[src/rtl/mat3_loader.sv]
// mat3_loader: assembles packed 3x3 operand matrices A then B from a serial element stream
// Ports: clk, rst_n (async active-low), clear (sync abort), in_data/in_valid/in_ready (element stream),
//        mat_a/mat_b/out_valid/out_ready (matrix pair handshake), elem_idx (next slot), phase (0 A, 1 B, 2 FULL)
module mat3_loader #(
  parameter int ELEM_W = 8,
  parameter int DIM = 3
) (
  input  logic                      clk,
  input  logic                      rst_n,
  input  logic                      clear,
  input  logic [ELEM_W-1:0]         in_data,
  input  logic                      in_valid,
  output logic                      in_ready,
  output logic [ELEM_W*DIM*DIM-1:0] mat_a,
  output logic [ELEM_W*DIM*DIM-1:0] mat_b,
  output logic                      out_valid,
  input  logic                      out_ready,
  output logic [3:0]                elem_idx,
  output logic [1:0]                phase
);
  localparam int NE = DIM * DIM;
  localparam int W = ELEM_W * NE;
  typedef enum logic [1:0] {LOAD_A = 2'd0, LOAD_B = 2'd1, FULL = 2'd2} state_t;
  state_t state_q, state_d;
  logic [3:0] idx_q, idx_d;
  logic [W-1:0] mat_a_q, mat_a_d, mat_b_q, mat_b_d;
  logic acc, last;
  always_comb begin
    acc = in_valid && in_ready && !clear;
    last = idx_q == 4'(NE - 1);
    state_d = state_q;
    idx_d = idx_q;
    mat_a_d = mat_a_q;
    mat_b_d = mat_b_q;
    // element 0 occupies the most-significant slot
    for (int k = 0; k < NE; k++)
      if (acc && idx_q == 4'(k)) begin
        if (state_q == LOAD_A) mat_a_d[ELEM_W*(NE-k)-1 -: ELEM_W] = in_data;
        else mat_b_d[ELEM_W*(NE-k)-1 -: ELEM_W] = in_data;
      end
    if (clear) begin
      state_d = LOAD_A;
      idx_d = '0;
    end else if (acc) begin
      idx_d = last ? 4'd0 : idx_q + 4'd1;
      if (last) state_d = state_q == LOAD_A ? LOAD_B : FULL;
    end else if (state_q == FULL && out_ready) state_d = LOAD_A;
  end
  always_ff @(posedge clk or negedge rst_n)
    if (!rst_n) begin
      state_q <= LOAD_A;
      idx_q <= '0;
      mat_a_q <= '0;
      mat_b_q <= '0;
    end else begin
      state_q <= state_d;
      idx_q <= idx_d;
      mat_a_q <= mat_a_d;
      mat_b_q <= mat_b_d;
    end
  // held low while in reset so the source cannot believe an element was taken
  assign in_ready = rst_n && state_q != FULL;
  assign out_valid = state_q == FULL;
  assign mat_a = mat_a_q;
  assign mat_b = mat_b_q;
  assign elem_idx = idx_q;
  assign phase = state_q;
endmodule
[config.mk]
export PLATFORM = asap7
export DESIGN_NAME = mat3_loader
export DESIGN_NICKNAME = d
export VERILOG_FILES = /design/src/rtl/mat3_loader.sv
export SDC_FILE = /design/constraint.sdc
export NUM_CORES = 1
export LEC_CHECK = 0
export ABC_AREA = 1
export BUFFER_PORTS_ARGS = -buffer_cell BUFx3_ASAP7_75t_R
export CAP_MARGIN = 20
export CORE_MARGIN = 2
export CORE_UTILIZATION = 55
export CORNER = BC
export DETAILED_ROUTE_END_ITERATION = 10
export MAX_ROUTING_LAYER = M5
export PLACE_DENSITY = 0.76
export SYNTH_ARGS = -nofsm -noshare
export SYNTH_HDL_FRONTEND = slang
export SYNTH_SLANG_ARGS = --single-unit
[constraint.sdc]
# times in ps, capacitances in fF
create_clock -name clk -period 486 [get_ports clk]
set_input_delay 97.2 -clock clk [delete_from_list [all_inputs] [get_ports clk]]
set_output_delay 97.2 -clock clk [all_outputs]
set_load 1 [all_outputs]
==> impl_summary.log, run 1 <==
[metrics] routed vias: roughly 8500
[metrics] post-synth design cell area: 130 µm²
[metrics] count of clock tree sinks: 150
[metrics] fraction of final layout cells sized beyond drive strength 1: 20.7%
[metrics] endpoint arrival time on the critical path: 391 ps
[metrics] portion of the clock cycle consumed by the worst path in the final layout: 69.7%
[metrics] Antenna Diode Count: 0
[metrics] fraction of synthesized cell area in xor and xnor cells: 0.248%
[metrics] Pins Over Slew Limit: 84
[metrics] crit path kind: in -> reg
[metrics] reg-to-reg startpoint: phase[1]$_DFFE_PN0P_
[metrics] Compound-Gate Fraction of Synth Area: 13.9%
[metrics] termination of the worst setup path: mat_b[62]$_DFFE_PN0P_
[metrics] deepest clock path buffer count: 2
[metrics] cell chosen for the clock root: BUFx4
[metrics] worst slew slack as a fraction of its limit: -19.7%
[metrics] final estimated routing congestion in global placement: 0.583
[metrics] final hold viol count: 0
[metrics] wire length of the first global-routing pass: between 4 and 5 mm
[metrics] total power: 1010 µW
[metrics] starting density of the core: 56.1%
[metrics] number of hold buffers added after CTS: 0
[metrics] leading cell type in the layout, fill and taps excluded: BUFx3
[metrics] Worst Clk Skew: 4.26 ps
[metrics] post-cts repair resize count: 0
[metrics] estimated wirelength of the detail-placed design: 1.97 mm
[metrics] Req. time, crit path: 538 ps
[metrics] maximum capacitance violations: 0
[metrics] synthesized instance count: 868
[metrics] power density of the placed cells: 6570 nW/µm²
[metrics] die outline width: 19.3 µm
[metrics] average vias per placed instance: a little under 7
[metrics] Synth Area per Inst: 0.149 µm²
[metrics] status: finished, violations left
[metrics] maximum number of pins on one net before global-route repair: 119
[metrics] capturing element type of the critical path: flop
[metrics] core region area: 231 µm²
[metrics] Site Rows: 56
[metrics] unrepaired setup endpoints after global routing: no
[metrics] clock tree from TritonCTS: done
[metrics] WL final: around 2.9 mm
[metrics] Worst Path Max Fanout: 73
[metrics] portion of synthesized cell area occupied by the leading cell type: 43.9%
[metrics] starting DRC count in detailed routing: 270
[metrics] fin crit period: 339 ps
[metrics] violations in the final reports: slew limit
[metrics] worst skew pair latency: 63 ps
[metrics] die span in y: 19.3 µm
[metrics] Worst setup SP type: input port
[metrics] die area: ~370 µm²
[metrics] total CTS buffers: 17
[metrics] Setup Buffers After CTS: 0
[metrics] path type of the worst min-delay path: in -> async
[metrics] main combinational cell family by area after synthesis: simple AND/OR/NAND/NOR gates
[metrics] DRC viols: 0
[metrics] leakage power of the design: 0.0782 µW
[metrics] via count of the first global-routing pass: 7734
[metrics] net count reported at finish: 1146
[metrics] R2R Setup Slk: 149 ps
[metrics] max frequency: between 2000 and 3000 MHz
[metrics] largest vdd supply drop: ~2.7 mV
[metrics] area growth from synthesis to final layout: 18.1%
[metrics] slew at the pin with the worst max-slew slack: 383 ps
[metrics] cell count of the worst reg-to-reg path: 6
[metrics] count of warnings emitted by yosys: 1
[metrics] detailed-router iteration count before antenna repair: 4
[metrics] simple-gate share of the synthesized area: between 30% and 40%
[metrics] routed wirelength normalized by instance count: 2.29 µm
[metrics] number of primary I/O pins: 165
[metrics] biggest area consumer among synthesized cells: DFFASRHQNx1
[metrics] grt total ovfl: 0
[metrics] final number of setup-violating endpoints: 0
[metrics] Yosys cell types: 26
[metrics] biggest area contributors in the synthesized netlist: DFFASRHQNx1, NAND3x1, OAI21x1, NAND2x1, INVx1
[metrics] number of input and output port buffers inserted: 164
[metrics] fraction of the yosys area taken by sequential cells: 43.9%
[metrics] Worst R2R End: mat_b[62]$_DFFE_PN0P_
[metrics] commonest cells after routing, fill and taps aside: BUFx3, DFFASRHQNx1, TIEHIx1
[metrics] remaining number of nets flagged by the antenna check after routing: 0
[metrics] H-tree lvl count: 4
[metrics] Sum Neg Setup Slack: 0 ps
[metrics] worst setup path startpoint: rst_n
[metrics] total track usage: between 10% and 20%
[metrics] number of synthesized register bits: 150
[metrics] share of synthesized cell area in full adder, half adder and majority cells: 0%
[metrics] clock-pin slew on the worst setup and hold paths: 14 ps
-- final cells by class --
class	instances	area, µm²
tap	112	3.27
timing repair buffer	174	15.5
inverter	160	7.17
clock buffer	22	4.32
fill	1205	78.0
sequential	150	56.9
clock inverter	9	0.991
multi-input combinational	480	58.4
tie	150	6.56
-- metal layers --
metal	track usage [%]	up-vias	wire length (µm)
M7	-	-	0
M1	-	3073	-
M6	-	0	0
M5	2.36	0	105
M4	3.86	105	382
M3	18.1	582	1380
M2	21.9	4752	1010
-- per-stage QoR --
stage	cell area, µm²	util (%)	cells	worst slack [ps]	hold WS [ps]
after floorplan	136	-	1017	244	46.1
after global placement	148	63.9	1226	139	45.4
after detailed placement	148	63.9	1226	134	45.5
after CTS	153	66.2	1257	180	40.1
after global routing	153	66.2	1257	167	35.0
final	153	66.2	1257	147	38.0
-- state kept, by name (all words and copies together), names as in the netlist --
signal	count
elem_idx	4
phase	2
mat_a	72
mat_b	72
-- synth_stat cells --
library cell / count
NOR3x2: 1
XNOR2x2: 1
DFFASRHQNx1: 150
BUFx3: 31
INVx1: 149
BUFx4: 1
AOI21x1: 4
TIEHIx1: 1
AO21x1: 2
XOR2x2: 1
NAND2x1: 142
OAI21x1: 149
INVx2: 10
NOR3x1: 1
NOR2x1: 8
AND2x2: 3
BUFx4f: 2
AND3x1: 2
BUFx2: 29
NOR2x2: 1
OR4x1: 2
AND4x1: 6
INVx3: 1
BUFx6f: 14
NAND3x1: 144
NAND2x2: 13
-- logic make-up (layout without fill, tap and decap cells) --
group | after synthesis | after routing
other cells | 1 | 150
xor+xnor | 2 | 2
buf+inv | 237 | 365
compound gates | 155 | 155
flops | 150 | 150
simple gates | 323 | 323
-- where the power goes --
part	switching, µW	total [µW]	internal (µW)
combinational	141	218	76.6
sequential	10.6	336	326
clock	193	452	258
total	345	1010	661
-- worst min path at each step --
| stage | from | end | slack (ps) |
|---|---|---|---|
| after global routing | rst_n | mat_a[9]$_DFFE_PN0P_ | 35 |
| after floorplan | mat_a[0]$_DFFE_PN0P_ | mat_a[0]$_DFFE_PN0P_ | 46 |
| final | rst_n | mat_a[9]$_DFFE_PN0P_ | 38 |
| after CTS | rst_n | mat_a[9]$_DFFE_PN0P_ | 40 |
| after detailed placement | mat_a[64]$_DFFE_PN0P_ | mat_a[64]$_DFFE_PN0P_ | 45 |
| after global placement | mat_b[3]$_DFFE_PN0P_ | mat_b[3]$_DFFE_PN0P_ | 45 |
-- critical path: stages --
cell	delay, ps
BUFx3	27
OAI21x1	33
NOR3x2	15
BUFx6f	23
NAND3x1	63
NAND2x2	8
Power figures use the tool's default switching activity.
==> run 2: changes to the inputs <==
CORE_UTILIZATION = 52   (was 55)
clock period = 280 ps   (was 486 ps; I/O delays follow)
==> run 2 against run 1 <==
Against the previous run:
- the flow now finishes without violations
- critical path type is now reg -> reg
- clock skew fell by 0.53 ps
- final cell count increased by 1.8%
- combinational power grew 76%
- largest power group unchanged
- wire length increased by 4.5%
- global-route usage is essentially flat
- register-to-register slack worse by 120 ps
- via count is 2.1% higher
- flip-flop and latch count stayed put
- clock power is 71% higher
- die area is 4.6% higher
- worst setup slack got worse by 110 ps
- count of clock-buffer cells in the layout fell by 2
==> impl_summary.log, run 2 (synthesis results as in run 1) <==
[metrics] DRC viols: 0 (unchanged)
[metrics] maximum cell stage delay along the critical path: 59 ps (-4 ps)
[metrics] total track usage: 12.2% (-0.036 points)
[metrics] path type of the worst min-delay path: in -> reg
[metrics] remaining number of nets flagged by the antenna check after routing: 0 (unchanged)
[metrics] Setup Buffers After CTS: 0 (unchanged)
[metrics] endpoint arrival time on the critical path: 292 ps (-99 ps)
[metrics] cell occurring most often along the worst timing path: OAI21x1
[metrics] power density of the placed cells: 11200 nW/µm² (+71%)
[metrics] Worst setup SP type: flop
[metrics] estimated wirelength of the detail-placed design: 2.11 mm (+7.0%)
[metrics] die span in y: 19.8 µm (+2.3%)
[metrics] average vias per placed instance: 6.79 (+0.25%)
[metrics] detailed-router iteration count before antenna repair: 4 (unchanged)
[metrics] capturing element type of the critical path: flop
[metrics] cell chosen for the clock root: BUFx4
[metrics] portion of the clock cycle consumed by the worst path in the final layout: around 88%
[metrics] final number of setup-violating endpoints: 0 (unchanged)
[metrics] Worst Path Max Fanout: 16 (-78%)
[metrics] number of hold buffers added after CTS: 0 (unchanged)
[metrics] leakage power of the design: 0.0810 µW (+3.5%)
[metrics] Pins Over Slew Limit: 0 (-100%)
[metrics] leading cell type in the layout, fill and taps excluded: BUFx3
[metrics] H-tree lvl count: 4 (unchanged)
[metrics] critical path, cell by cell: OAI21x1 -> NOR2x2 -> NAND2x2 -> BUFx3 -> OAI21x1 -> NAND2x1
[metrics] largest vdd supply drop: 6.15 mV (+120%)
[metrics] routed vias: 8689 (+2.1%)
[metrics] Critical-path top delay cell: DFFASRHQNx1
[metrics] count of clock tree sinks: 150 (unchanged)
[metrics] crit path kind: reg -> reg
[metrics] die outline width: 19.8 µm (+2.3%)
[metrics] core region area: 242 µm² (+4.7%)
[metrics] worst slew slack as a fraction of its limit: 48.1% (+68 points)
[metrics] wire length of the first global-routing pass: 4.59 mm (+4.1%)
[metrics] final hold viol count: 0 (unchanged)
[metrics] WL final: 3.00 mm (+4.5%)
[metrics] die area: 391 µm² (+4.6%)
[metrics] Site Rows: 57 (+1.8%)
[metrics] grt total ovfl: 0 (unchanged)
[metrics] clock tree from TritonCTS: done
[metrics] Req. time, crit path: 326 ps (-212 ps)
[metrics] commonest cells after routing, fill and taps aside: BUFx3, DFFASRHQNx1, TIEHIx1
[metrics] worst setup path startpoint: phase[1]$_DFFE_PN0P_
[metrics] fraction of final layout cells sized beyond drive strength 1: 22.1% (+1.4 points)
[metrics] deepest clock path buffer count: 2 (unchanged)
[metrics] final estimated routing congestion in global placement: 0.592 (+1.6%)
[metrics] total CTS buffers: 17 (unchanged)
[metrics] Sum Neg Setup Slack: 0 ps (unchanged)
[metrics] unrepaired setup endpoints after global routing: no
[metrics] slew at the pin with the worst max-slew slack: 166 ps (-217 ps)
[metrics] clock-pin slew on the worst setup and hold paths: 13 ps (about the same)
[metrics] via count of the first global-routing pass: 7816 (+1.1%)
[metrics] Antenna Diode Count: 0 (unchanged)
[metrics] maximum number of pins on one net before global-route repair: 87 (-27%)
[metrics] post-cts repair resize count: 0 (unchanged)
[metrics] net count reported at finish: 1166 (+1.7%)
[metrics] area growth from synthesis to final layout: 19.7%
[metrics] Worst Clk Skew: 3.73 ps (-0.529 ps)
[metrics] total power: 1740 µW (+73%)
[metrics] starting density of the core: 53.6% (-2.5 points)
[metrics] number of input and output port buffers inserted: 164 (unchanged)
[metrics] worst hold path startpoint: clear
[metrics] worst skew pair latency: 62 ps (about the same)
[metrics] number of primary I/O pins: 165 (unchanged)
[metrics] fin crit period: 246 ps
[metrics] routed wirelength normalized by instance count: 2.35 µm (+2.6%)
[metrics] maximum capacitance violations: 0 (unchanged)
[metrics] reg-to-reg startpoint: phase[1]$_DFFE_PN0P_
[metrics] max frequency: 4060 MHz
[metrics] status: finished, final reports clean
[metrics] starting DRC count in detailed routing: 137 (-49%)
==> run 2: cell types whose count changed in the layout (fill, tap and decap cells not counted), sizes merged <==
cell	change
INV	+3
BUF	+18
==> run 2: final cells by class <==
type,instances,area (µm²)
inverter,160,7.17
fill,1298,86.7
tie,150,6.56
clock inverter,12,1.31
timing repair buffer,194,17.6
sequential,150,56.9
multi-input combinational,480,58.4
tap,114,3.32
clock buffer,20,3.95
==> run 2: routing by layer <==
metal | wire (µm) | share of wire (%) | up-vias | global-route usage, %
M6 | 0 | 0 | 0 | -
M1 | - | - | 3114 | -
M3 | 1440 | 48 | 579 | 18.2
M4 | 363 | 12 | 105 | 3.61
M7 | 0 | 0 | - | -
M2 | 1120 | 37 | 4891 | 22.3
M5 | 89 | 3.0 | 0 | 1.87
==> run 2: stage by stage <==
step / util [%] / setup WS [ps] / area [µm²] / cells / hold WS (ps)
after global routing: 64.2 / 27.7 / 155 / 1280 / 9.85
after CTS: 64.2 / 36.2 / 155 / 1280 / 9.43
after detailed placement: 62.0 / 41.4 / 150 / 1248 / 45.6
after global placement: 62.0 / 47.4 / 150 / 1248 / 45.5
after floorplan: - / 77.2 / 136 / 1017 / 39.1
final: 64.2 / 33.9 / 155 / 1280 / 12.2
==> run 2: critical path: cells and delay by family, from the launching register on <==
kind	cells	cell delay, ps
AO/OA/AOI/OAI	2	52
buffers and inverters	1	35
flip-flops	1	59
AND/OR/NAND/NOR	3	76
==> run 2: final timing paths <==
check,cells after the start,slack [ps],endpoint
setup / recovery,6,34,mat_a[37]$_DFFE_PN0P_
hold / removal,3,12,elem_idx[2]$_DFFE_PN0P_
setup reg to reg,6,34,mat_a[37]$_DFFE_PN0P_
hold reg to reg,3,46,mat_a[64]$_DFFE_PN0P_
max in group asynchronous,3,160,mat_b[63]$_DFFE_PN0P_
min in group asynchronous,2,14,mat_b[21]$_DFFE_PN0P_
==> run 2: report_power, final <==
group | switching [µW] | internal (µW) | total [µW]
logic | 247 | 137 | 384
clock network | 355 | 421 | 775
registers | 18.0 | 565 | 583
total | 620 | 1120 | 1740
==> run 3: changes to the inputs <==
CORE_UTILIZATION = 40   (was 52)
PLACE_DENSITY = 0.61   (was 0.76)
SLEW_MARGIN = 20   (was unset)
==> run 3 against run 2 <==
Against the previous run:
- sequential share of layout area fell by 0.055 points
- final cell count rose by 1.3%
- power fell by 0.23%
- critical path type unchanged
- critical endpoint is now mat_a[71]$_DFFE_PN0P_
- highest routed layer unchanged
==> impl_summary.log, run 3 (synthesis results as in run 1) <==
[metrics] final estimated routing congestion in global placement: 0.597 (+0.83%)
[metrics] fraction of final layout cells sized beyond drive strength 1: 22.0% (-0.13 points)
[metrics] area growth from synthesis to final layout: 19.9%
[metrics] commonest cells after routing, fill and taps aside: BUFx3, DFFASRHQNx1, TIEHIx1
[metrics] H-tree lvl count: 4 (unchanged)
[metrics] die outline width: 22.0 µm (+11%)
[metrics] remaining number of nets flagged by the antenna check after routing: 0 (unchanged)
[metrics] number of primary I/O pins: 165 (unchanged)
[metrics] Sum Neg Setup Slack: 0 ps (unchanged)
[metrics] clock tree from TritonCTS: done
[metrics] total track usage: 10.8% (-1.4 points)
[metrics] clock-pin slew on the worst setup and hold paths: 12 ps (about the same)
[metrics] maximum number of pins on one net before global-route repair: 67 (-23%)
[metrics] maximum capacitance violations: 0 (unchanged)
[metrics] slew at the pin with the worst max-slew slack: 173 ps (+6.63 ps)
[metrics] total CTS buffers: 17 (unchanged)
[metrics] routed wirelength normalized by instance count: 2.52 µm (+7.5%)
[metrics] cell chosen for the clock root: BUFx4
[metrics] unrepaired setup endpoints after global routing: no
[metrics] Worst R2R End: mat_a[71]$_DFFE_PN0P_
[metrics] final number of setup-violating endpoints: 0 (unchanged)
[metrics] worst setup path startpoint: phase[1]$_DFFE_PN0P_
[metrics] crit path kind: reg -> reg
[metrics] Setup Buffers After CTS: 0 (unchanged)
[metrics] fin crit period: 249 ps (+3.21 ps)
[metrics] portion of the clock cycle consumed by the worst path in the final layout: 89.0% (+1.1 points)
[metrics] path type of the worst min-delay path: in -> reg
[metrics] Fill cells: 1695 (+31%)
[metrics] capturing element type of the critical path: flop
[metrics] die span in y: 22.0 µm (+11%)
[metrics] worst skew pair latency: 63 ps (about the same)
[metrics] leakage power of the design: 0.0813 µW (+0.33%)
[metrics] number of hold buffers added after CTS: 0 (unchanged)
[metrics] worst slew slack as a fraction of its limit: 46.0% (-2.1 points)
[metrics] number of input and output port buffers inserted: 164 (unchanged)
[metrics] cell count of the worst reg-to-reg path: 6 (unchanged)
[metrics] final hold viol count: 0 (unchanged)
[metrics] R2R Setup Slk: 31 ps (-3 ps)
[metrics] Worst Path Max Fanout: 21 (+5)
[metrics] wire length of the first global-routing pass: 4.92 mm (+7.2%)
[metrics] worst slack at placement: 32.2 ps (-9.12 ps)
[metrics] Pins Over Slew Limit: 0 (unchanged)
[metrics] reg-to-reg startpoint: phase[1]$_DFFE_PN0P_
[metrics] Site Rows: 66 (+16%)
[metrics] count of clock tree sinks: 150 (unchanged)
[metrics] endpoint arrival time on the critical path: 299 ps (+6 ps)
[metrics] termination of the worst setup path: mat_a[71]$_DFFE_PN0P_
[metrics] post-cts repair resize count: 0 (unchanged)
[metrics] Antenna Diode Count: 0 (unchanged)
[metrics] grt total ovfl: 0 (unchanged)
[metrics] die area: 484 µm² (+24%)
[metrics] power density of the placed cells: 11200 nW/µm² (-0.38%)
[metrics] WL final: 3.27 mm (+8.9%)
[metrics] starting density of the core: 40.6% (-13 points)
[metrics] Req. time, crit path: 329 ps (+3 ps)
[metrics] starting DRC count in detailed routing: 203 (+48%)
[metrics] via count of the first global-routing pass: 7892 (+0.97%)
[metrics] estimated wirelength of the detail-placed design: 2.27 mm (+7.6%)
[metrics] net count reported at finish: 1165 (-0.086%)
[metrics] deepest clock path buffer count: 2 (unchanged)
[metrics] routed vias: 8645 (-0.51%)
[metrics] smallest setup slack after layout: 30.7 ps (-3.21 ps)
[metrics] detailed-router iteration count before antenna repair: 4 (unchanged)
[metrics] Worst setup SP type: flop
[metrics] average vias per placed instance: 6.67 (-1.7%)
[metrics] max frequency: 4010 MHz (-1.3%)
[metrics] DRC viols: 0 (unchanged)
[metrics] status: finished, final reports clean
[metrics] leading cell type in the layout, fill and taps excluded: BUFx3
[metrics] largest vdd supply drop: 4.14 mV (-33%)
[metrics] Worst Clk Skew: 3.59 ps (-0.147 ps)
[metrics] core region area: 319 µm² (+32%)
[run 3: worst min path at each step]
stage | endpoint | startpoint | depth (start not counted)
after CTS | elem_idx[2]$_DFFE_PN0P_ | clear | 3
after global placement | mat_b[50]$_DFFE_PN0P_ | mat_b[50]$_DFFE_PN0P_ | 3
final | elem_idx[2]$_DFFE_PN0P_ | clear | 3
after global routing | elem_idx[2]$_DFFE_PN0P_ | clear | 3
after floorplan | elem_idx[0]$_DFFE_PN0P_ | rst_n | 0
after detailed placement | mat_a[22]$_DFFE_PN0P_ | mat_a[22]$_DFFE_PN0P_ | 3
[run 3: layer usage]
| layer | vias to the layer above | global-route usage, % | wire (µm) |
|---|---|---|---|
| M7 | - | - | 0 |
| M6 | 0 | - | 0 |
| M5 | 0 | 1.64 | 84 |
| M4 | 95 | 3.46 | 299 |
| M3 | 437 | 15.8 | 1560 |
| M2 | 5002 | 19.7 | 1330 |
| M1 | 3111 | - | - |
[run 3: final cells by class]
class	count	area, µm²	area share (%)
Clock buffer	21	4.08	2.63
Clock inverter	10	0.860	0.554
Inverter	160	7.17	4.62
Multi-Input combinational cell	480	58.4	37.6
Sequential cell	150	56.9	36.6
Tap cell	132	3.85	2.48
Tie cell	150	6.56	4.22
Timing Repair Buffer	193	17.6	11.3
[run 3: where the power goes]
group          leakage [µW]  switching [µW]  internal [µW]
clock network       0.00450             342            426
logic                0.0615             251            136
registers            0.0153            18.1            565
[run 3: per-stage QoR]
step | hold WS, ps | total power [µW] | std cells | util [%] | area (µm²)
global placement | 45.5 | 986 | 1265 | 47.1 | 150
global route | 8.33 | 1800 | 1296 | 48.6 | 155
floorplan | 39.1 | 854 | 1017 | - | 136
detailed placement | 45.7 | 988 | 1265 | 47.1 | 150
CTS | 7.85 | 1760 | 1296 | 48.6 | 155
finish | 11.1 | 1740 | 1296 | 48.6 | 155
[run 3: worst max-delay path, cell delays in order, from the launching register on]
cell and delay, ps:
DFFASRHQNx1 61, OAI21x1 40, NOR2x2 30, NAND2x2 37
BUFx6f 26, OAI21x1 12, NAND2x1 12
